The PDK used here is IHP SG13G2 with a modified .lib file: the timing, capacitance and power values were changed, while the .lef, .gds and wire RC files are unchanged. All results below are for the modified .lib, and differ from what the original PDK gives.

`config.mk`:
```
export PLATFORM = ihp-sg13g2
export DESIGN_NAME = truth_table_sweeper
export DESIGN_NICKNAME = d
export VERILOG_FILES = /design/src/rtl/truth_table_sweeper.sv
export SDC_FILE = /design/constraint.sdc
export NUM_CORES = 1
export LEC_CHECK = 0
export BUFFER_PORTS_ARGS = -buffer_cell sg13g2_buf_2
export CORE_UTILIZATION = 60
export CTS_BUF_LIST = sg13g2_buf_16
export CTS_CLUSTER_DIAMETER = 50
export DETAILED_ROUTE_END_ITERATION = 8
export LIB_FILES = /design/modified/sg13g2_stdcell_typ_1p20V_25C.lib
export PLACE_DENSITY = 0.83
export SKIP_LAST_GASP = 1
export SYNTH_ARGS = -nofsm -noshare
export SYNTH_HDL_FRONTEND = slang
export SYNTH_SLANG_ARGS = --single-unit
```
`constraint.sdc`:
```
create_clock -name clk -period 1.5 [get_ports clk]
set_input_delay 0.15 -clock clk [delete_from_list [all_inputs] [get_ports clk]]
set_output_delay 0.15 -clock clk [all_outputs]
set_load 0.05 [all_outputs]
```
`src/rtl/truth_table_sweeper.sv`:
```
// Sweeps the 4-bit code driving a combinational function block, captures each
// 10-bit result row into a small truth-table RAM and folds it into an XOR signature.
module truth_table_sweeper #(
    parameter int SETTLE_CYCLES = 4
) (
    input  logic       clk,
    input  logic       rst_n,
    input  logic       start,
    input  logic       abort,
    output logic       w,
    output logic       x,
    output logic       y,
    output logic       z,
    input  logic [9:0] f_in,
    output logic       busy,
    output logic       done,
    input  logic [3:0] rd_addr,
    output logic [9:0] rd_data,
    output logic [9:0] signature
);

    localparam logic [7:0] RELOAD = 8'(SETTLE_CYCLES - 1);

    typedef enum logic [1:0] {IDLE, SETTLE, CAPTURE, DONE} state_t;

    state_t     state;
    state_t     state_nxt;
    logic [3:0] code;
    logic [7:0] counter;
    logic [9:0] mem [16];

    logic launch;
    logic do_write;
    logic advance;
    logic clear_code;

    assign {w, x, y, z} = code;

    always_ff @(posedge clk or negedge rst_n) begin
        if (!rst_n) begin
            state <= IDLE;
        end else begin
            state <= state_nxt;
        end
    end

    // abort outranks start, and a CAPTURE cycle hit by abort never writes
    always_comb begin
        state_nxt  = state;
        launch     = 1'b0;
        do_write   = 1'b0;
        advance    = 1'b0;
        clear_code = 1'b0;
        busy       = 1'b0;
        done       = 1'b0;
        case (state)
            IDLE: begin
                if (start && !abort) begin
                    state_nxt = SETTLE;
                    launch    = 1'b1;
                end
            end
            SETTLE: begin
                busy = 1'b1;
                if (abort) begin
                    state_nxt  = IDLE;
                    clear_code = 1'b1;
                end else if (counter == 8'd0) begin
                    state_nxt = CAPTURE;
                end
            end
            CAPTURE: begin
                busy = 1'b1;
                if (abort) begin
                    state_nxt  = IDLE;
                    clear_code = 1'b1;
                end else begin
                    do_write = 1'b1;
                    if (code == 4'd15) begin
                        state_nxt = DONE;
                    end else begin
                        advance   = 1'b1;
                        state_nxt = SETTLE;
                    end
                end
            end
            DONE: begin
                done = 1'b1;
                if (abort) begin
                    state_nxt  = IDLE;
                    clear_code = 1'b1;
                end else if (start) begin
                    state_nxt = SETTLE;
                    launch    = 1'b1;
                end
            end
            default: state_nxt = IDLE;
        endcase
    end

    always_ff @(posedge clk or negedge rst_n) begin
        if (!rst_n) begin
            code      <= 4'd0;
            counter   <= 8'd0;
            signature <= 10'd0;
        end else begin
            if (launch) begin
                code      <= 4'd0;
                counter   <= RELOAD;
                signature <= 10'd0;
            end else begin
                if (clear_code) begin
                    code <= 4'd0;
                end else if (advance) begin
                    code    <= code + 4'd1;
                    counter <= RELOAD;
                end else if (state == SETTLE && counter != 8'd0) begin
                    counter <= counter - 8'd1;
                end
                if (do_write) begin
                    signature <= signature ^ f_in;
                end
            end
        end
    end

    // Read is registered from the pre-edge contents, so a same-edge write is not visible
    always_ff @(posedge clk or negedge rst_n) begin
        if (!rst_n) begin
            for (int i = 0; i < 16; i++) begin
                mem[i] <= 10'd0;
            end
            rd_data <= 10'd0;
        end else begin
            rd_data <= mem[rd_addr];
            if (do_write) begin
                mem[code] <= f_in;
            end
        end
    end

endmodule

```
`ihp-sg13g2_excerpts/config.mk`:
```
# From ihp-sg13g2/config.mk (excerpt)
# The design's config.mk overrides what is set with ?=.
export DONT_USE_CELLS += \
sg13g2_lgcp_1 \
sg13g2_sighold \
sg13g2_slgcp_1 \
sg13g2_dfrbp_2
export IO_PLACER_V ?= Metal2
export IO_PLACER_H ?= Metal3
export CORE_MARGIN ?= 17.5
export PLACE_DENSITY ?= 0.65
export MIN_ROUTING_LAYER    ?= Metal2
export MAX_ROUTING_LAYER    ?= Metal5
```
`ihp-sg13g2_excerpts/tech.lef`:
```
# From ihp-sg13g2/lef/sg13g2_tech.lef (excerpt)
LAYER Metal2
  TYPE ROUTING ;
  DIRECTION VERTICAL ;
  PITCH 0.48 ;
  WIDTH 0.20 ;
END Metal2
LAYER Metal3
  TYPE ROUTING ;
  DIRECTION HORIZONTAL ;
  PITCH 0.42 ;
  WIDTH 0.20 ;
END Metal3
LAYER Metal4
  TYPE ROUTING ;
  DIRECTION VERTICAL ;
  PITCH 0.48 ;
  WIDTH 0.20 ;
END Metal4
LAYER Metal5
  TYPE ROUTING ;
  DIRECTION HORIZONTAL ;
  PITCH 0.42 ;
  WIDTH 0.20 ;
END Metal5
# From ihp-sg13g2/lef/sg13g2_stdcell.lef (excerpt)
SITE CoreSite
  CLASS CORE ;
  SIZE 0.48 BY 3.78 ;
END CoreSite
```
`ihp-sg13g2_excerpts/setRC.tcl`:
```
# From ihp-sg13g2/setRC.tcl (excerpt)
# kohm/um and pF/um, for estimates until the routed wires are extracted.
set_layer_rc -layer Metal2 -resistance 2.53519E-03 -capacitance 1.69121E-04
set_layer_rc -layer Metal3 -resistance 1.54329E-03 -capacitance 1.82832E-04
set_layer_rc -layer Metal4 -resistance 6.31424E-04 -capacitance 1.66454E-04
set_layer_rc -layer Metal5 -resistance 6.84051E-04 -capacitance 8.57431E-05
set_wire_rc -signal -resistance 2.07259E-03 -capacitance 1.73072E-04
set_wire_rc -clock -resistance 2.48603E-03 -capacitance 1.44812E-04
```
`ihp-sg13g2_excerpts/modified/cells.lib`:
```
/* modified .lib (not the original values) */
/* Excerpt of the modified library that the flow read. Cells: for some kinds of gate, the type with
   the most instances after synthesis of the first run. Some cells of the worst setup path after
   synthesis of the first run are included. Delay tables are given for some arcs of that path, cut
   to the rows and columns near its slews and loads. Of an arc's conditions, only those that set its
   delay on the path are kept. The other tables are samples, cut to their first index points.
   Everything else is left out. */
/* /design/modified/sg13g2_stdcell_typ_1p20V_25C.lib (modified) */
library (sg13g2_stdcell_typ_1p20V_25C) {
  delay_model : table_lookup;
  capacitive_load_unit (1,pf);
  leakage_power_unit : "1pW";
  time_unit : "1ns";
  voltage_unit : "1V";
  input_threshold_pct_fall : 50;
  input_threshold_pct_rise : 50;
  nom_voltage : 1.2;
  output_threshold_pct_fall : 50;
  output_threshold_pct_rise : 50;
  slew_lower_threshold_pct_fall : 20;
  slew_lower_threshold_pct_rise : 20;
  slew_upper_threshold_pct_fall : 80;
  slew_upper_threshold_pct_rise : 80;
  power_lut_template (POWER_7x7ds1) {
    variable_1 : input_transition_time;
    variable_2 : total_output_net_capacitance;
  }
  lu_table_template (TIMING_DELAY_7x7ds1) {
    variable_1 : input_net_transition;
    variable_2 : total_output_net_capacitance;
  }
  power_lut_template (passive_POWER_7x1ds1) {
    variable_1 : input_transition_time;
  }
  cell (sg13g2_a22oi_1) {
    area : 10.8486;
    cell_leakage_power : 74.9871;
    pin (Y) {
      direction : "output";
      function : "!((A1*A2)+(B1*B2))";
      timing () {
        related_pin : "A1";
        timing_sense : negative_unate;
        timing_type : combinational;
        cell_rise (TIMING_DELAY_7x7ds1) {
          index_1 ("0.0186, 0.0966, 0.174");
          index_2 ("0.001, 0.0234");
          values ( \
            "0.0638089, 0.218949", \
            "0.096793, 0.25825", \
            "0.116408, 0.290963" \
          );
        }
      }
    }
    pin (A1) {
      direction : "input";
      capacitance : 0.0036933;
    }
    pin (A2) {
      direction : "input";
      capacitance : 0.00368387;
    }
    pin (B1) {
      direction : "input";
      capacitance : 0.00361507;
    }
    pin (B2) {
      direction : "input";
      capacitance : 0.00358831;
    }
  }
  cell (sg13g2_and2_1) {
    area : 9.072;
    cell_leakage_power : 100.455;
    pin (X) {
      direction : "output";
      function : "(A*B)";
      timing () {
        related_pin : "A";
        timing_sense : positive_unate;
        timing_type : combinational;
        cell_rise (TIMING_DELAY_7x7ds1) {
          index_1 ("0.0186, 0.0966, 0.174");
          index_2 ("0.001, 0.0234, 0.039");
          values ( \
            "0.0921535, 0.187764, 0.248511", \
            "0.136897, 0.233861, 0.294502", \
            "0.166259, 0.264371, 0.325327" \
          );
        }
      }
    }
    pin (A) {
      direction : "input";
      capacitance : 0.00264426;
    }
    pin (B) {
      direction : "input";
      capacitance : 0.00263756;
    }
  }
  cell (sg13g2_buf_1) {
    area : 7.2576;
    cell_leakage_power : 65.087;
    pin (X) {
      direction : "output";
      function : "A";
      internal_power () {
        related_pin : "A";
        rise_power (POWER_7x7ds1) {
          index_1 ("0.0186, 0.0966, 0.174");
          index_2 ("0.001, 0.0234, 0.039");
          values ( \
            "0.00405724, 0.00434834, 0.00434086", \
            "0.00386457, 0.00410317, 0.0041577", \
            "0.00389154, 0.00406657, 0.00407269" \
          );
        }
      }
    }
    pin (A) {
      direction : "input";
      capacitance : 0.00244446;
    }
  }
  cell (sg13g2_buf_4) {
    area : 14.5152;
    pin (X) {
      direction : "output";
      function : "A";
      timing () {
        related_pin : "A";
        timing_sense : positive_unate;
        timing_type : combinational;
        cell_rise (TIMING_DELAY_7x7ds1) {
          index_1 ("0.0186, 0.0966, 0.174");
          index_2 ("0.001, 0.0936, 0.156");
          values ( \
            "0.0616505, 0.127431, 0.16573", \
            "0.0979289, 0.164738, 0.202838", \
            "0.1236, 0.192561, 0.230513" \
          );
        }
      }
    }
    pin (A) {
      direction : "input";
      capacitance : 0.00399832;
    }
  }
  cell (sg13g2_dfrbpq_1) {
    area : 48.9888;
    cell_leakage_power : 270.573;
    pin (Q) {
      direction : "output";
      function : "IQ";
      timing () {
        related_pin : "CLK";
        timing_sense : non_unate;
        timing_type : rising_edge;
        cell_fall (TIMING_DELAY_7x7ds1) {
          index_1 ("0.0186, 0.0966, 0.174");
          index_2 ("0.0648, 0.108");
          values ( \
            "0.267765, 0.352843", \
            "0.301444, 0.386388", \
            "0.32387, 0.408812" \
          );
        }
      }
    }
    pin (CLK) {
      direction : "input";
      capacitance : 0.00268659;
      internal_power () {
        rise_power (passive_POWER_7x1ds1) {
          index_1 ("0.0186, 0.0966, 0.174");
          values ( \
            "0.00938978, 0.00906142, 0.00908386" \
          );
        }
      }
    }
    pin (D) {
      direction : "input";
      capacitance : 0.00137703;
    }
    pin (RESET_B) {
      direction : "input";
      capacitance : 0.00493406;
    }
    ff (IQ,IQN) {
      clear : "RESET_B'";
      clocked_on : "CLK";
      next_state : "D";
    }
  }
  cell (sg13g2_inv_1) {
    area : 5.4432;
    cell_leakage_power : 59.223;
    pin (Y) {
      direction : "output";
      function : "!(A)";
      timing () {
        related_pin : "A";
        timing_sense : negative_unate;
        timing_type : combinational;
        cell_rise (TIMING_DELAY_7x7ds1) {
          index_1 ("0.174, 0.3294, 0.6408");
          index_2 ("0.001, 0.0234, 0.039, 0.0648");
          values ( \
            "0.0593512, 0.193236, 0.253484, 0.343144", \
            "0.07374, 0.255704, 0.331697, 0.435961", \
            "0.0906246, 0.346427, 0.448883, 0.585184" \
          );
        }
      }
    }
    pin (A) {
      direction : "input";
      capacitance : 0.00352696;
    }
  }
  cell (sg13g2_mux2_1) {
    area : 18.144;
    cell_leakage_power : 118.243;
    pin (X) {
      direction : "output";
      function : "(!S*A0)+(S*A1)";
      timing () {
        related_pin : "S";
        timing_sense : negative_unate;
        timing_type : combinational;
        when : "(A0 * !A1)";
        cell_fall (TIMING_DELAY_7x7ds1) {
          index_1 ("0.0186, 0.0966");
          index_2 ("0.001, 0.0234");
          values ( \
            "0.101183, 0.149419", \
            "0.125554, 0.173738" \
          );
        }
      }
      internal_power () {
        related_pin : "S";
        rise_power (POWER_7x7ds1) {
          index_1 ("0.0186, 0.0966, 0.174");
          index_2 ("0.001, 0.0234");
          values ( \
            "0.00671681, 0.00699845", \
            "0.00664922, 0.00691658", \
            "0.00662613, 0.0068411" \
          );
        }
      }
    }
    pin (A0) {
      direction : "input";
      capacitance : 0.0035591;
    }
    pin (A1) {
      direction : "input";
      capacitance : 0.0036923;
    }
    pin (S) {
      direction : "input";
      capacitance : 0.0064644;
    }
  }
  cell (sg13g2_nand2_1) {
    area : 7.2576;
    cell_leakage_power : 38.1854;
    pin (Y) {
      direction : "output";
      function : "!(A*B)";
    }
    pin (A) {
      direction : "input";
      capacitance : 0.00317452;
    }
    pin (B) {
      direction : "input";
      capacitance : 0.00327593;
    }
  }
  cell (sg13g2_nand4_1) {
    area : 10.8864;
    pin (Y) {
      direction : "output";
      function : "!(A*B*C*D)";
      timing () {
        related_pin : "C";
        timing_sense : negative_unate;
        timing_type : combinational;
        cell_fall (TIMING_DELAY_7x7ds1) {
          index_1 ("0.0966, 0.174, 0.3294");
          index_2 ("0.001, 0.0234");
          values ( \
            "0.12476, 0.341651", \
            "0.146088, 0.372672", \
            "0.177592, 0.428389" \
          );
        }
      }
    }
    pin (A) {
      direction : "input";
      capacitance : 0.00315813;
    }
    pin (B) {
      direction : "input";
      capacitance : 0.00331137;
    }
    pin (C) {
      direction : "input";
      capacitance : 0.00333198;
    }
    pin (D) {
      direction : "input";
      capacitance : 0.00329927;
    }
  }
  cell (sg13g2_nor2_1) {
    area : 7.2576;
    cell_leakage_power : 54.7295;
    pin (Y) {
      direction : "output";
      function : "!(A+B)";
      timing () {
        related_pin : "B";
        timing_sense : negative_unate;
        timing_type : combinational;
        cell_rise (TIMING_DELAY_7x7ds1) {
          index_1 ("0.174, 0.3294");
          index_2 ("0.001, 0.0234");
          values ( \
            "0.0706742, 0.236449", \
            "0.0875366, 0.294866" \
          );
        }
      }
    }
    pin (A) {
      direction : "input";
      capacitance : 0.00367922;
    }
    pin (B) {
      direction : "input";
      capacitance : 0.00353206;
    }
  }
  cell (sg13g2_o21ai_1) {
    area : 9.072;
    cell_leakage_power : 81.0496;
    pin (Y) {
      direction : "output";
      function : "!((A1+A2)*B1)";
      timing () {
        related_pin : "A1";
        timing_sense : negative_unate;
        timing_type : combinational;
        cell_rise (TIMING_DELAY_7x7ds1) {
          index_1 ("0.0186, 0.0966");
          index_2 ("0.001, 0.0234");
          values ( \
            "0.0501311, 0.16772", \
            "0.0715112, 0.192024" \
          );
        }
      }
    }
    pin (A1) {
      direction : "input";
      capacitance : 0.00364127;
    }
    pin (A2) {
      direction : "input";
      capacitance : 0.00360785;
    }
    pin (B1) {
      direction : "input";
      capacitance : 0.0034664;
    }
  }
  cell (sg13g2_or4_1) {
    area : 14.5152;
    cell_leakage_power : 55.849;
    pin (X) {
      direction : "output";
      function : "(A+B+C+D)";
      timing () {
        related_pin : "A";
        timing_sense : positive_unate;
        timing_type : combinational;
        cell_rise (TIMING_DELAY_7x7ds1) {
          index_1 ("0.0186, 0.0966");
          index_2 ("0.001, 0.0234, 0.039");
          values ( \
            "0.063497, 0.12896, 0.170493", \
            "0.103992, 0.169311, 0.210859" \
          );
        }
      }
    }
    pin (A) {
      direction : "input";
      capacitance : 0.00222555;
    }
    pin (B) {
      direction : "input";
      capacitance : 0.00214755;
    }
    pin (C) {
      direction : "input";
      capacitance : 0.00211938;
    }
    pin (D) {
      direction : "input";
      capacitance : 0.00204877;
    }
  }
  cell (sg13g2_xor2_1) {
    area : 14.5152;
    cell_leakage_power : 99.8012;
    pin (X) {
      direction : "output";
      function : "(A^B)";
      timing () {
        related_pin : "A";
        timing_sense : non_unate;
        timing_type : combinational;
        cell_rise (TIMING_DELAY_7x7ds1) {
          index_1 ("0.0186, 0.0966");
          index_2 ("0.001, 0.0234, 0.039");
          values ( \
            "0.0546154, 0.17732, 0.261361", \
            "0.0812258, 0.208103, 0.292417" \
          );
        }
      }
    }
    pin (A) {
      direction : "input";
      capacitance : 0.00574527;
    }
    pin (B) {
      direction : "input";
      capacitance : 0.00513561;
    }
  }
}
```
Results with the modified .lib:
Use of the excerpt's cells after synthesis of the first run
- cells by type (cell type ; count ; total area (um^2)):
    dfrbpq_1 ; 194 ; 9503.8
    mux2_1 ; 161 ; 2921.2
    buf_1 ; 35 ; 254.0
    nor2_1 ; 30 ; 217.7
    nand2_1 ; 23 ; 166.9
    a22oi_1 ; 21 ; 227.8
    xor2_1 ; 10 ; 145.2
    buf_4 ; 9 ; 130.6
    inv_1 ; 9 ; 49.0
    o21ai_1 ; 7 ; 63.5
    nand4_1 ; 5 ; 54.4
    and2_1 ; 3 ; 27.2
    or4_1 ; 2 ; 29.0
    other types (18) ; 130 ; 2469.4
    total ; 639 ; 16259.9

Cell delays on the worst setup path before layout of the first run
Ideal clock, no wire load.
- path type: reg-to-reg
- clock arrival at the launching flip-flop: 0.0000 ns
- arc by arc (cell type ; timing arc ; edge in and out ; input transition (ns) ; fanout ; output load (pF) ; arc delay (ns) ; output arrival (ns)):
    dfrbpq_1 ; CLK to Q ; rise to fall ; 0.0000 ; 7 ; 0.0734 ; 0.2767 ; 0.2767
    inv_1 ; A to Y ; fall to rise ; 0.2027 ; 5 ; 0.0245 ; 0.2094 ; 0.4861
    nand4_1 ; C to Y ; rise to fall ; 0.1677 ; 4 ; 0.0174 ; 0.3097 ; 0.7958
    nor2_1 ; B to Y ; fall to rise ; 0.2711 ; 1 ; 0.0042 ; 0.1083 ; 0.9041
    buf_4 ; A to X ; rise to rise ; 0.0935 ; 10 ; 0.0652 ; 0.1428 ; 1.0469
    mux2_1 ; S to X ; rise to fall ; 0.0708 ; 1 ; 0.0014 ; 0.1183 ; 1.1653
- arrival: 1.1653 ns
- data required time: 1.3940 ns
- setup slack: 0.2287 ns

Results with the modified .lib:
==> results.txt, run 1 <==
----------------------------------------------------
[Detailed routing]
  Final routed wirelength across all metal layers ... around 28,000 µm
  Detailed-router iteration count before antenna repair ... 4
  Iteration-0 DRC Markers ... 274
  Wire length per cell ... between 30 and 40 µm
  Number of vias per cell after detailed routing ... between 7 and 8
  Overall via count from detail_route ... between 5k and 6k
  DRC violations left ... 0
  Antenna Violating Nets Remaining ... 0

[Yosys]
  Distinct cell type count of the synthesized netlist ... 31
  List of most frequent post-synthesis cells ... 194 x sg13g2_dfrbpq_1, 161 x sg13g2_mux2_1, 40 x sg13g2_mux4_1
  Sequential cell area fraction in the yosys report ... 58.45%
  Cell types with the largest area share after synthesis ... sg13g2_dfrbpq_1 58%, sg13g2_mux2_1 18%, sg13g2_mux4_1 9.4%, sg13g2_buf_1 1.6%, sg13g2_a22oi_1 1.4%
  Cell type contributing the most total cell area after synthesis ... sg13g2_dfrbpq_1
  Syn nets ... between 600 and 700
  Mapped Area ... approximately 16,000 µm²
  Top-area cell type share of the netlist area ... 58.45%
  Mean Syn Cell Area ... 25.45 µm²
  Synth Instances ... about 640
  Ys flop type ... sg13g2_dfrbpq_1
  Most numerous cell in the Yosys netlist ... sg13g2_dfrbpq_1
  Number of warnings reported in the yosys synthesis log ... 1
  Synth Register Bits ... 194

[Clock network]
  CTS clk-pin slew, worst paths ... about 0.020 ns
  Clock tree root buffer cell ... sg13g2_buf_16
  Max Buffers Root-to-Sink ... 3
  CTS-repair resized insts ... 0
  H-tree levels ... 5
  Number of buffers inserted to repair setup after CTS ... 0
  Clock tree from TritonCTS ... built
  Quantity of hold-fixing buffers added after cts ... 0
  Clock insertion delay at the later pin of the skew report ... between 0.2 and 0.3 ns
  Sink Count ... just under 200
  Number of clock buffers inserted by TritonCTS ... 49

[Final layout]
  Final layout net count ... 800
  Share of cells above drive strength 1 ... between 10 and 15%
  Non-Filler Cell Area, Final ... between 15,000 and 20,000 µm²
  Final-layout fill cell count ... 977
  Diodes inserted ... 0
  Cell Count, Final, Fillers Out ... between 700 and 800
  Area added between synthesis and finish ... 17.98%

[Pwr]
  Power spent charging and discharging nets ... roughly 2.5 mW
  Net Sw Frac ... between 20% and 30%
  Cell internal power dissipation ... roughly 9.8 mW
  Combinational power share ... roughly 6.0%
  Relative contribution of the clock network to total power ... roughly 43%
  Cell leakage power ... between 400 and 500 nW
  Total power per unit cell area ... approximately 640 nW/µm²
  Peak ir drop on the vdd network ... 5.035 mV
  Share of total power in sequential cells ... between 50% and 60%

[Worst setup path]
  Setup crit start ... code[0]
  Required time reported for the critical path endpoint ... ~1.7 ns
  Number of buffer and inverter stages on the critical path ... 2
  CP Launch Type ... flip-flop
  Cell with the largest stage delay on the worst path ... sg13g2_nand2_1
  Maximum single-stage delay on the critical path ... roughly 0.28 ns
  Endpoint type of the worst setup path ... flip-flop
  Flop-to-flop setup slack ... roughly 0.14 ns
  Count of cells along the worst register-to-register path ... 5
  Worst endpoint data arrival time ... roughly 1.5 ns
  Cell family with the largest share of critical-path delay ... simple AND/OR/NAND/NOR gates
  Reg-to-reg critical path startpoint ... code[0]
  Largest driver fanout on the critical path ... 8
  Cell Chain, Critical Path ... inv_1 > nor4_2 > nand2_1 > buf_4 > mux2_1
  Worst reg2reg endpoint ... mem[63]
  Start-to-end type of the worst setup path ... flip-flop to flip-flop

[STA]
  Share of the cycle needed by the critical path after routing ... about nine tenths
  Unrepaired setup endpoints after global routing ... false
  Slew Limit Fails ... 0
  Least-Margin Pin Slew ... 0.3346 ns
  Setup skew after layout ... 0.003049 ns
  Hold violation total from the final report ... 0
  Final Setup Violations ... 0
  Fmax achieved ... 734.6 MHz
  Slew headroom ... about 87%
  Number of max-fanout violations in the final report ... 1
  Final critical-path required period ... around 1.4 ns
  Post-route setup TNS ... 0 ns
  Worst hold slack ... about 0.08 ns

[Floorplanning]
  I/O pin count ... between 40 and 50
  Floorplan die area ... 39,850 µm²
  Die X-Extent ... 199.6 µm
  Starting density of the core ... ~61%
  Standard cell core area ... between 20,000 and 30,000 µm²
  Number of rows created at floorplan ... 43
  Die boundary height ... roughly 200 µm
  Number of well taps ... 0

[GRT]
  Global router's overall resource usage ... between 9 and 10%
  Global-route wire length before repair ... 44,520 µm
  Largest net degree at the start of global routing ... 17
  Overflow after GRT ... 0
  Antenna violations before repair ... 0
  Number of global-route vias before repair ... just over 6k

[Run status]
  Outcome ... finished, violations left
  Failing checks ... max-fanout violations

[Min path]
  Endpoint of the worst hold path ... mem[8]
  Hold path cells ... 2
  Hold Startpoint ... f_in[8]
  Path category of the worst min-delay check ... input pin to flip-flop

[Placement]
  Buffers added on ports ... 43
  Final RePlAce weighted congestion ... between 0.4 and 0.5
  Instance count after placement with tap cells included ... 731
  Standard cell area after detailed placement ... approximately 17,000 µm²
  Detail Placement HPWL ... slightly below 20,000 µm

[Flow run]
  Max_cap viols ... 0

----------------------------------------------------
[stage by stage]
stage | power (mW) | worst slack (ns) | utilization, %
after floorplan | 6.845 | 0.2287 | -
after global placement | 7.021 | 0.1858 | 63.53
after detailed placement | 7.057 | 0.1515 | 63.53
after CTS | 12.30 | 0.1549 | 71.90
after global routing | 12.58 | 0.01541 | 71.90
final | 12.28 | 0.1388 | 71.90
[power by group through the flow]
stage	sequential [mW]	clock, mW	combinational, mW
4_1_cts	6.30	5.27	0.736
3_5_place_dp	6.33	0	0.725
3_3_place_gp	6.32	0	0.698
2_1_floorplan	6.35	0	0.494
6_report	6.30	5.24	0.738
5_1_grt	6.31	5.47	0.797
[state kept, by name (all words and copies together), names as in the netlist]
register and cells:
counter 8, mem 160, signature 10, code 4, state 2, rd_data 10
[cells in the final DEF, fill, tap and decap left out, types with 4 or more instances in the layout]
cell type | Yosys | routed
sg13g2_nand4_1 | 5 | 5
sg13g2_nor3_1 | 13 | 13
sg13g2_nor2_1 | 30 | 30
sg13g2_o21ai_1 | 7 | 7
sg13g2_inv_1 | 9 | 11
sg13g2_nand3_1 | 16 | 16
sg13g2_nor2b_1 | 5 | 5
sg13g2_a221oi_1 | 4 | 4
sg13g2_buf_2 | 18 | 49
sg13g2_a22oi_1 | 21 | 21
sg13g2_dfrbpq_1 | 194 | 194
sg13g2_mux4_1 | 40 | 40
sg13g2_nand2b_1 | 4 | 4
sg13g2_buf_16 | 0 | 49
sg13g2_a21oi_1 | 13 | 13
sg13g2_nand2_1 | 23 | 23
sg13g2_xor2_1 | 10 | 10
sg13g2_mux2_1 | 161 | 161
sg13g2_buf_1 | 35 | 102
[logic make-up (layout without fill, tap and decap cells)]
kind of cell    after synthesis  after routing  share of synthesized area, %
mux                         201            201                         27.34
flops                       194            194                         58.45
simple gates                112            112                         6.204
buf+inv                      74            217                         4.006
compound gates               48             48                         3.108
xor+xnor                     10             10                        0.8927
[how the worst max path moves through the flow]
stage / slack, ns / endpoint / cells past startpoint
2_1_floorplan: 0.23 / mem[90] / 5
5_1_grt: 0.02 / counter[7] / 4
3_3_place_gp: 0.19 / mem[126] / 5
3_5_place_dp: 0.15 / mem[126] / 5
4_1_cts: 0.15 / counter[0] / 5
6_report: 0.14 / mem[63] / 5
[routing by layer]
metal   vias up  wire [µm]  GRT usage, %  part of all wire (%)
Metal5        -          0             0                     0
Metal4        0        803             0                   2.9
Metal3      113      11670         14.41                    42
Metal2     2725      15610         25.53                    56
Metal1     2817          -             -                     -
[layout make-up]
type | count | area, µm² | area share, %
sequential | 194 | 9504 | 49.54
clock buffer | 49 | 2223 | 11.59
timing repair buffer | 156 | 1285 | 6.696
clock inverter | 2 | 10.89 | 0.05675
inverter | 10 | 56.25 | 0.2932
multi-input combinational | 371 | 6105 | 31.83
No activity file was read; power rests on OpenSTA's default activity.
==> run 2, diff against run 1 <==
--- a/config.mk
+++ b/config.mk
@@ -5,10 +5,11 @@
 export SDC_FILE = /design/constraint.sdc
 export NUM_CORES = 1
 export LEC_CHECK = 0
+export ABC_AREA = 1
 export BUFFER_PORTS_ARGS = -buffer_cell sg13g2_buf_2
 export CORE_UTILIZATION = 60
 export CTS_BUF_LIST = sg13g2_buf_16
-export CTS_CLUSTER_DIAMETER = 50
+export CTS_CLUSTER_DIAMETER = 100
 export DETAILED_ROUTE_END_ITERATION = 8
 export LIB_FILES = /design/modified/sg13g2_stdcell_typ_1p20V_25C.lib
 export PLACE_DENSITY = 0.83
Results with the modified .lib:
==> results.txt, run 2 <==
----------------------------------------------------
[Placement]
  Standard cell area after detailed placement ... approximately 18,000 µm²
  Buffers added on ports ... 43
  Final RePlAce weighted congestion ... between 0.5 and 0.6
  Instance count after placement with tap cells included ... 1,148
  Detail Placement HPWL ... about 23,000 µm

[Worst setup path]
  CP Launch Type ... flip-flop
  Cell family with the largest share of critical-path delay ... simple AND/OR/NAND/NOR gates
  Number of buffer and inverter stages on the critical path ... 3
  Worst reg2reg endpoint ... mem[103]
  Required time reported for the critical path endpoint ... between 1.5 and 2 ns
  Flop-to-flop setup slack ... 0.06 ns
  Endpoint type of the worst setup path ... flip-flop
  Worst endpoint data arrival time ... approximately 1.6 ns
  Cell with the largest stage delay on the worst path ... sg13g2_nand2b_1
  Count of cells along the worst register-to-register path ... 9
  Largest driver fanout on the critical path ... 8
  Cell Chain, Critical Path ... inv_4 > nor2_2 > nand2_2 > inv_4 > nand3_1 > nand2b_1 > buf_2 > nand2_1 > o21ai_1
  Maximum single-stage delay on the critical path ... between 0.3 and 0.4 ns
  Reg-to-reg critical path startpoint ... state[1]
  Most frequent cell on the critical path ... sg13g2_inv_4
  Start-to-end type of the worst setup path ... flip-flop to flip-flop

[Detailed routing]
  Wire length per cell ... approximately 27 µm
  Routed Metal2 length ... about 16,000 µm
  Antenna Violating Nets Remaining ... 0
  Number of vias per cell after detailed routing ... ~6.6
  DRC violations left ... 0
  Metal4 routed WL ... 1660 µm
  Overall via count from detail_route ... 7,984
  Final routed wirelength across all metal layers ... ~32,000 µm
  Detailed-router iteration count before antenna repair ... 4
  Length of routed Metal3 wiring ... ~15,000 µm
  Iteration-0 DRC Markers ... between 600 and 700

[Floorplanning]
  Number of well taps ... 0
  Number of rows created at floorplan ... 43
  Floorplan die area ... about 40,000 µm²
  I/O pin count ... 44
  Die boundary height ... about 200 µm
  Die X-Extent ... roughly 200 µm
  Starting density of the core ... between 60% and 70%
  Standard cell core area ... 26,840 µm²

[STA]
  Worst hold slack ... roughly 0.083 ns
  Share of the cycle needed by the critical path after routing ... 95.82%
  Slew Limit Fails ... 0
  Least-Margin Pin Slew ... ~0.32 ns
  Slew headroom ... between 80% and 90%
  Final Setup Violations ... 0
  Number of max-fanout violations in the final report ... 1
  Setup skew after layout ... approximately 0.0032 ns
  Fmax achieved ... 695.7 MHz
  Final critical-path required period ... 1.437 ns
  Post-route setup TNS ... 0 ns
  Hold violation total from the final report ... 0

[Run status]
  Failing checks ... max-fanout violations
  Outcome ... finished, violations left

[Yosys]
  Most numerous cell in the Yosys netlist ... sg13g2_o21ai_1
  List of most frequent post-synthesis cells ... 266 x sg13g2_o21ai_1, 195 x sg13g2_nand2_1, 194 x sg13g2_dfrbpq_1
  Mapped Area ... 16,500 µm²
  Synth Register Bits ... approximately 190
  Distinct cell type count of the synthesized netlist ... 27
  Synth Instances ... slightly above 1k
  Top-area cell type share of the netlist area ... a little under three fifths
  Cell type contributing the most total cell area after synthesis ... sg13g2_dfrbpq_1
  Ys flop type ... sg13g2_dfrbpq_1
  Cell types with the largest area share after synthesis ... sg13g2_dfrbpq_1 58%, sg13g2_o21ai_1 15%, sg13g2_nand2_1 8.6%, sg13g2_a21oi_1 3.5%, sg13g2_buf_1 3.0%
  Syn nets ... 1,045
  Number of warnings reported in the yosys synthesis log ... 1
  Sequential cell area fraction in the yosys report ... 57.59%
  Mean Syn Cell Area ... 16.07 µm²

[GRT]
  Number of global-route vias before repair ... slightly below 8k
  Largest net degree at the start of global routing ... 17
  Global router's overall resource usage ... 10.78%
  Overflow after GRT ... 0
  Global-route wire length before repair ... around 50,000 µm
  Antenna violations before repair ... 0

[Final layout]
  Cell Count, Final, Fillers Out ... around 1.2k
  Diodes inserted ... 0
  Area added between synthesis and finish ... 19.88%
  Max FFs per register ... 160
  Final-layout fill cell count ... 1,086
  Share of cells above drive strength 1 ... 11.40%
  Register with the highest flop count ... mem
  Highest-count cells in the layout ignoring fill and taps ... 266 x sg13g2_o21ai_1, 194 x sg13g2_nand2_1, 194 x sg13g2_dfrbpq_1
  Footprint of the flip-flops and latches ... around 9500 µm²
  Largest registers ranked by flip-flop count ... mem (160), rd_data (10), signature (10)
  Non-Filler Cell Area, Final ... just under 20,000 µm²
  Final layout net count ... 1,220
  Area used by multi-input combinational logic ... about 6000 µm²
  Most common cell after layout, fill and taps aside ... sg13g2_o21ai_1

[Pwr]
  Cell leakage power ... 397.5 nW
  Total power per unit cell area ... about 740 nW/µm²
  Peak ir drop on the vdd network ... 8.709 mV

[Flow run]
  Max_cap viols ... 0

[Clock network]
  Number of clock buffers inserted by TritonCTS ... between 40 and 50
  Clock insertion delay at the later pin of the skew report ... 0.25 ns
  Sink Count ... ~190
  Clock tree from TritonCTS ... built
  Clock tree root buffer cell ... sg13g2_buf_16
  H-tree levels ... 5
  Quantity of hold-fixing buffers added after cts ... 0
  CTS clk-pin slew, worst paths ... roughly 0.02 ns
  Max Buffers Root-to-Sink ... 3

[Min path]
  Hold Startpoint ... f_in[0]
  Path category of the worst min-delay check ... input pin to flip-flop
  Hold path cells ... 3
  Endpoint of the worst hold path ... mem[0]

----------------------------------------------------
## run 2: worst min-delay path: cells and delay by family
family,cells,cell delay [ns]
and+or+nand+nor,1,0.05
buffers and inverters,1,0.07
AOI/OAI and AO/OA,1,0.03
## run 2: repair_timing
action / in CTS / in global routing
resized for setup: 0 / 3
setup endpoints to repair: 0 / 11
setup buffers: 0 / 3
## run 2: kinds of logic (layout without fill, tap and decap cells)
group                  Yosys count  count (layout)  share of synthesized area, %
flip-flops                     194             194                         57.59
AND/OR/NAND/NOR                333             333                         16.22
buffers and inverters          145             320                         5.904
multiplexers                     6               6                        0.6596
XOR/XNOR                         2               2                        0.1759
AO/OA/AOI/OAI                  347             347                         19.46
## run 2: final cells by class
| type | instances | area share, % |
|---|---|---|
| clock buffers | 49 | 11.23 |
| clock inverters | 2 | 0.05503 |
| inverters | 69 | 1.990 |
| multi-input cells | 688 | 30.53 |
| flip-flops and latches | 194 | 48.04 |
| repair buffers | 200 | 8.153 |
## run 2: metrics by stage
stage               worst slack (ns)  util (%)  power, mW
CTS                          0.02399     73.58      14.69
global route                -0.01155     73.72      15.18
finish                       0.06263     73.72      14.70
detailed placement           0.07234     65.26      9.440
floorplan                     0.2191         -      8.758
global placement              0.1380     65.26      9.353
## run 2: worst max-delay path by stage
stage	startpoint	end	slack, ns	depth (start not counted)
global route	state[1]	mem[43]	-0.01	9
global placement	abort	mem[44]	0.14	9
floorplan	state[0]	counter[7]	0.22	10
CTS	state[1]	mem[43]	0.02	9
finish	state[1]	mem[103]	0.06	9
detailed placement	abort	mem[44]	0.07	9
## run 2: power by group
| part | switching (mW) | total (mW) | internal, mW |
|---|---|---|---|
| sequential | 0.401 | 7.43 | 7.03 |
| combinational | 1.48 | 2.04 | 0.555 |
| clock | 1.86 | 5.23 | 3.37 |
| total | 3.75 | 14.7 | 11.0 |
## run 2: routing by layer
| layer | share of wire [%] | vias to the layer above | global-route usage [%] |
|---|---|---|---|
| Metal5 | 0.14 | - | 0 |
| Metal4 | 5.1 | 10 | 0.05531 |
| Metal3 | 46 | 315 | 17.82 |
| Metal2 | 49 | 3710 | 26.03 |
| Metal1 | - | 3949 | - |
==> run 3, diff against run 2 <==
--- a/config.mk
+++ b/config.mk
@@ -11,6 +11,7 @@
 export CTS_BUF_LIST = sg13g2_buf_16
 export CTS_CLUSTER_DIAMETER = 100
 export DETAILED_ROUTE_END_ITERATION = 8
+export GPL_TIMING_DRIVEN = 0
 export LIB_FILES = /design/modified/sg13g2_stdcell_typ_1p20V_25C.lib
 export PLACE_DENSITY = 0.83
 export SKIP_LAST_GASP = 1
Results with the modified .lib:
==> results.txt, run 3 (same netlist as run 2, synthesis figures left out) <==
----------------------------------------------------
[Clock network]
  Clock insertion delay at the later pin of the skew report ... ~0.26 ns
  CTS clk-pin slew, worst paths ... roughly 0.02 ns
  Clock tree from TritonCTS ... built
  Max Buffers Root-to-Sink ... 3
  Sink Count ... just under 200
  Number of clock buffers inserted by TritonCTS ... a little under 50
  Clock tree root buffer cell ... sg13g2_buf_16
  H-tree levels ... 5

[Min path]
  Path category of the worst min-delay check ... input pin to flip-flop

[Final layout]
  Final-layout fill cell count ... between 1k and 1.5k
  Cell Count, Final, Fillers Out ... ~1.2k
  Diodes inserted ... 0
  Area used by multi-input combinational logic ... 6042 µm²
  Most common cell after layout, fill and taps aside ... sg13g2_o21ai_1
  Final layout net count ... 1,257
  Max FFs per register ... between 150 and 200
  Area added between synthesis and finish ... 21.50%
  Share of the core filled with cells in the final layout ... ~75%
  Highest-count cells in the layout ignoring fill and taps ... 266 x sg13g2_o21ai_1, 194 x sg13g2_nand2_1, 193 x sg13g2_dfrbpq_1
  Footprint of the flip-flops and latches ... ~9500 µm²
  Largest registers ranked by flip-flop count ... mem (160), rd_data (10), signature (10)
  Share of cells above drive strength 1 ... approximately 11%
  Register with the highest flop count ... mem

[Floorplanning]
  I/O pin count ... between 40 and 50
  Standard cell core area ... 26,840 µm²
  Die X-Extent ... approximately 200 µm
  Number of well taps ... 0
  Number of rows created at floorplan ... 43
  Floorplan die area ... 40,340 µm²
  Starting density of the core ... 61.49%
  Die boundary height ... about 200 µm

[Worst setup path]
  Maximum single-stage delay on the critical path ... around 0.21 ns
  Endpoint type of the worst setup path ... flip-flop
  Start-to-end type of the worst setup path ... input pin to flip-flop
  Worst endpoint data arrival time ... between 1.5 and 2 ns
  Most frequent cell on the critical path ... sg13g2_buf_1
  CP Launch Type ... input pin
  Cell Chain, Critical Path ... buf_1 > buf_1 > buf_1 > buf_2 > buf_2 > buf_1 > buf_1 > o21ai_1 > a22oi_1 > o21ai_1
  Required time reported for the critical path endpoint ... approximately 1.6 ns
  Number of buffer and inverter stages on the critical path ... 7
  Cell family with the largest share of critical-path delay ... buffers and inverters
  Largest driver fanout on the critical path ... 8
  Cell with the largest stage delay on the worst path ... sg13g2_buf_1

[Detailed routing]
  Detailed-router iteration count before antenna repair ... 4
  Antenna Violating Nets Remaining ... 0
  Number of vias per cell after detailed routing ... ~7.1
  Overall via count from detail_route ... approximately 8.8k
  Final routed wirelength across all metal layers ... 42,750 µm
  DRC violations left ... 0
  Wire length per cell ... 34.50 µm
  Iteration-0 DRC Markers ... around 960

[GRT]
  Overflow after GRT ... 0
  Antenna violations before repair ... 0
  Largest net degree at the start of global routing ... 17
  Number of global-route vias before repair ... ~8.5k
  Global router's overall resource usage ... 14.17%
  Global-route wire length before repair ... roughly 63,000 µm

[STA]
  Slew Limit Fails ... 0
  Hold violation total from the final report ... 0
  Setup skew after layout ... approximately 0.013 ns
  Worst hold slack ... between 0.08 and 0.09 ns
  Least-Margin Pin Slew ... 0.3509 ns
  Fmax achieved ... 669.3 MHz
  Post-route setup TNS ... 0 ns
  Final critical-path required period ... 1.494 ns
  Number of max-fanout violations in the final report ... 1
  Slew headroom ... between 80% and 90%
  Final Setup Violations ... 0
  Share of the cycle needed by the critical path after routing ... between 90% and 100%

[Pwr]
  Cell leakage power ... 381.9 nW
  Peak ir drop on the vdd network ... roughly 13 mV
  Total power per unit cell area ... ~740 nW/µm²

[Placement]
  Final RePlAce weighted congestion ... around 0.52
  Detail Placement HPWL ... roughly 31,000 µm
  Instance count after placement with tap cells included ... 1,175
  Buffers added on ports ... 39

[Flow run]
  Max_cap viols ... 0

[Run status]
  Outcome ... finished, violations left
  Failing checks ... max-fanout violations

----------------------------------------------------
-- run 3: final cells by class --
type | count | share of cell area, %
flip-flops and latches | 194 | 47.40
clock inverters | 2 | 0.05429
repair buffers | 161 | 6.460
inverters | 69 | 1.963
plain buffers | 76 | 2.904
clock buffers | 49 | 11.08
multi-input cells | 688 | 30.13
-- run 3: worst paths after layout --
| path | depth (start not counted) | end | slack (ns) | start |
|---|---|---|---|---|
| max | 10 | rd_data[8] | 0.006 | rd_addr[2] |
| min | 3 | mem[1] | 0.08 | f_in[1] |
| max reg2reg | 13 | mem[81] | 0.05 | state[1] |
| min reg2reg | 2 | mem[159] | 0.26 | mem[159] |
| max in group asynchronous | 6 | mem[101] | 0.53 | rst_n |
| min in group asynchronous | 3 | mem[99] | 0.33 | rst_n |
-- run 3: layer usage --
layer   GRT usage [%]  routed length, µm  up-vias  part of all wire (%)
Metal1              -                  -     4016                     -
Metal2          33.13              18090     4119                    42
Metal3          22.52              18780      658                    44
Metal4          2.223               5359       44                    13
Metal5        0.06185                516        -                   1.2
-- run 3: repair_timing --
| item | CTS | global route |
|---|---|---|
| setup buffers | 7 | 6 |
| setup endpoints to repair | 30 | 100 |
| hold buffers | 0 | 0 |
| pin swaps | 1 | 1 |
| resized for setup | 2 | 17 |
-- run 3: metrics by stage --
step	power [mW]	cell area, µm²	worst slack, ns
global route	15.37	20050	-0.01580
floorplan	8.758	16500	0.2191
detailed placement	9.530	17650	-0.2637
global placement	9.380	16860	-0.8103
finish	14.94	20050	0.005808
CTS	14.84	19950	0.01065
-- run 3: where the power goes --
group / internal, mW / switching, mW / total, mW
Sequential: 7.04 / 0.424 / 7.46
Clock: 3.37 / 1.91 / 5.28
Combinational: 0.561 / 1.63 / 2.20
Total: 11.0 / 3.97 / 14.9
-- run 3: worst min-delay path: stages --
cell and delay (ns):
sg13g2_buf_2 0.07, sg13g2_nand2_1 0.05, sg13g2_o21ai_1 0.03
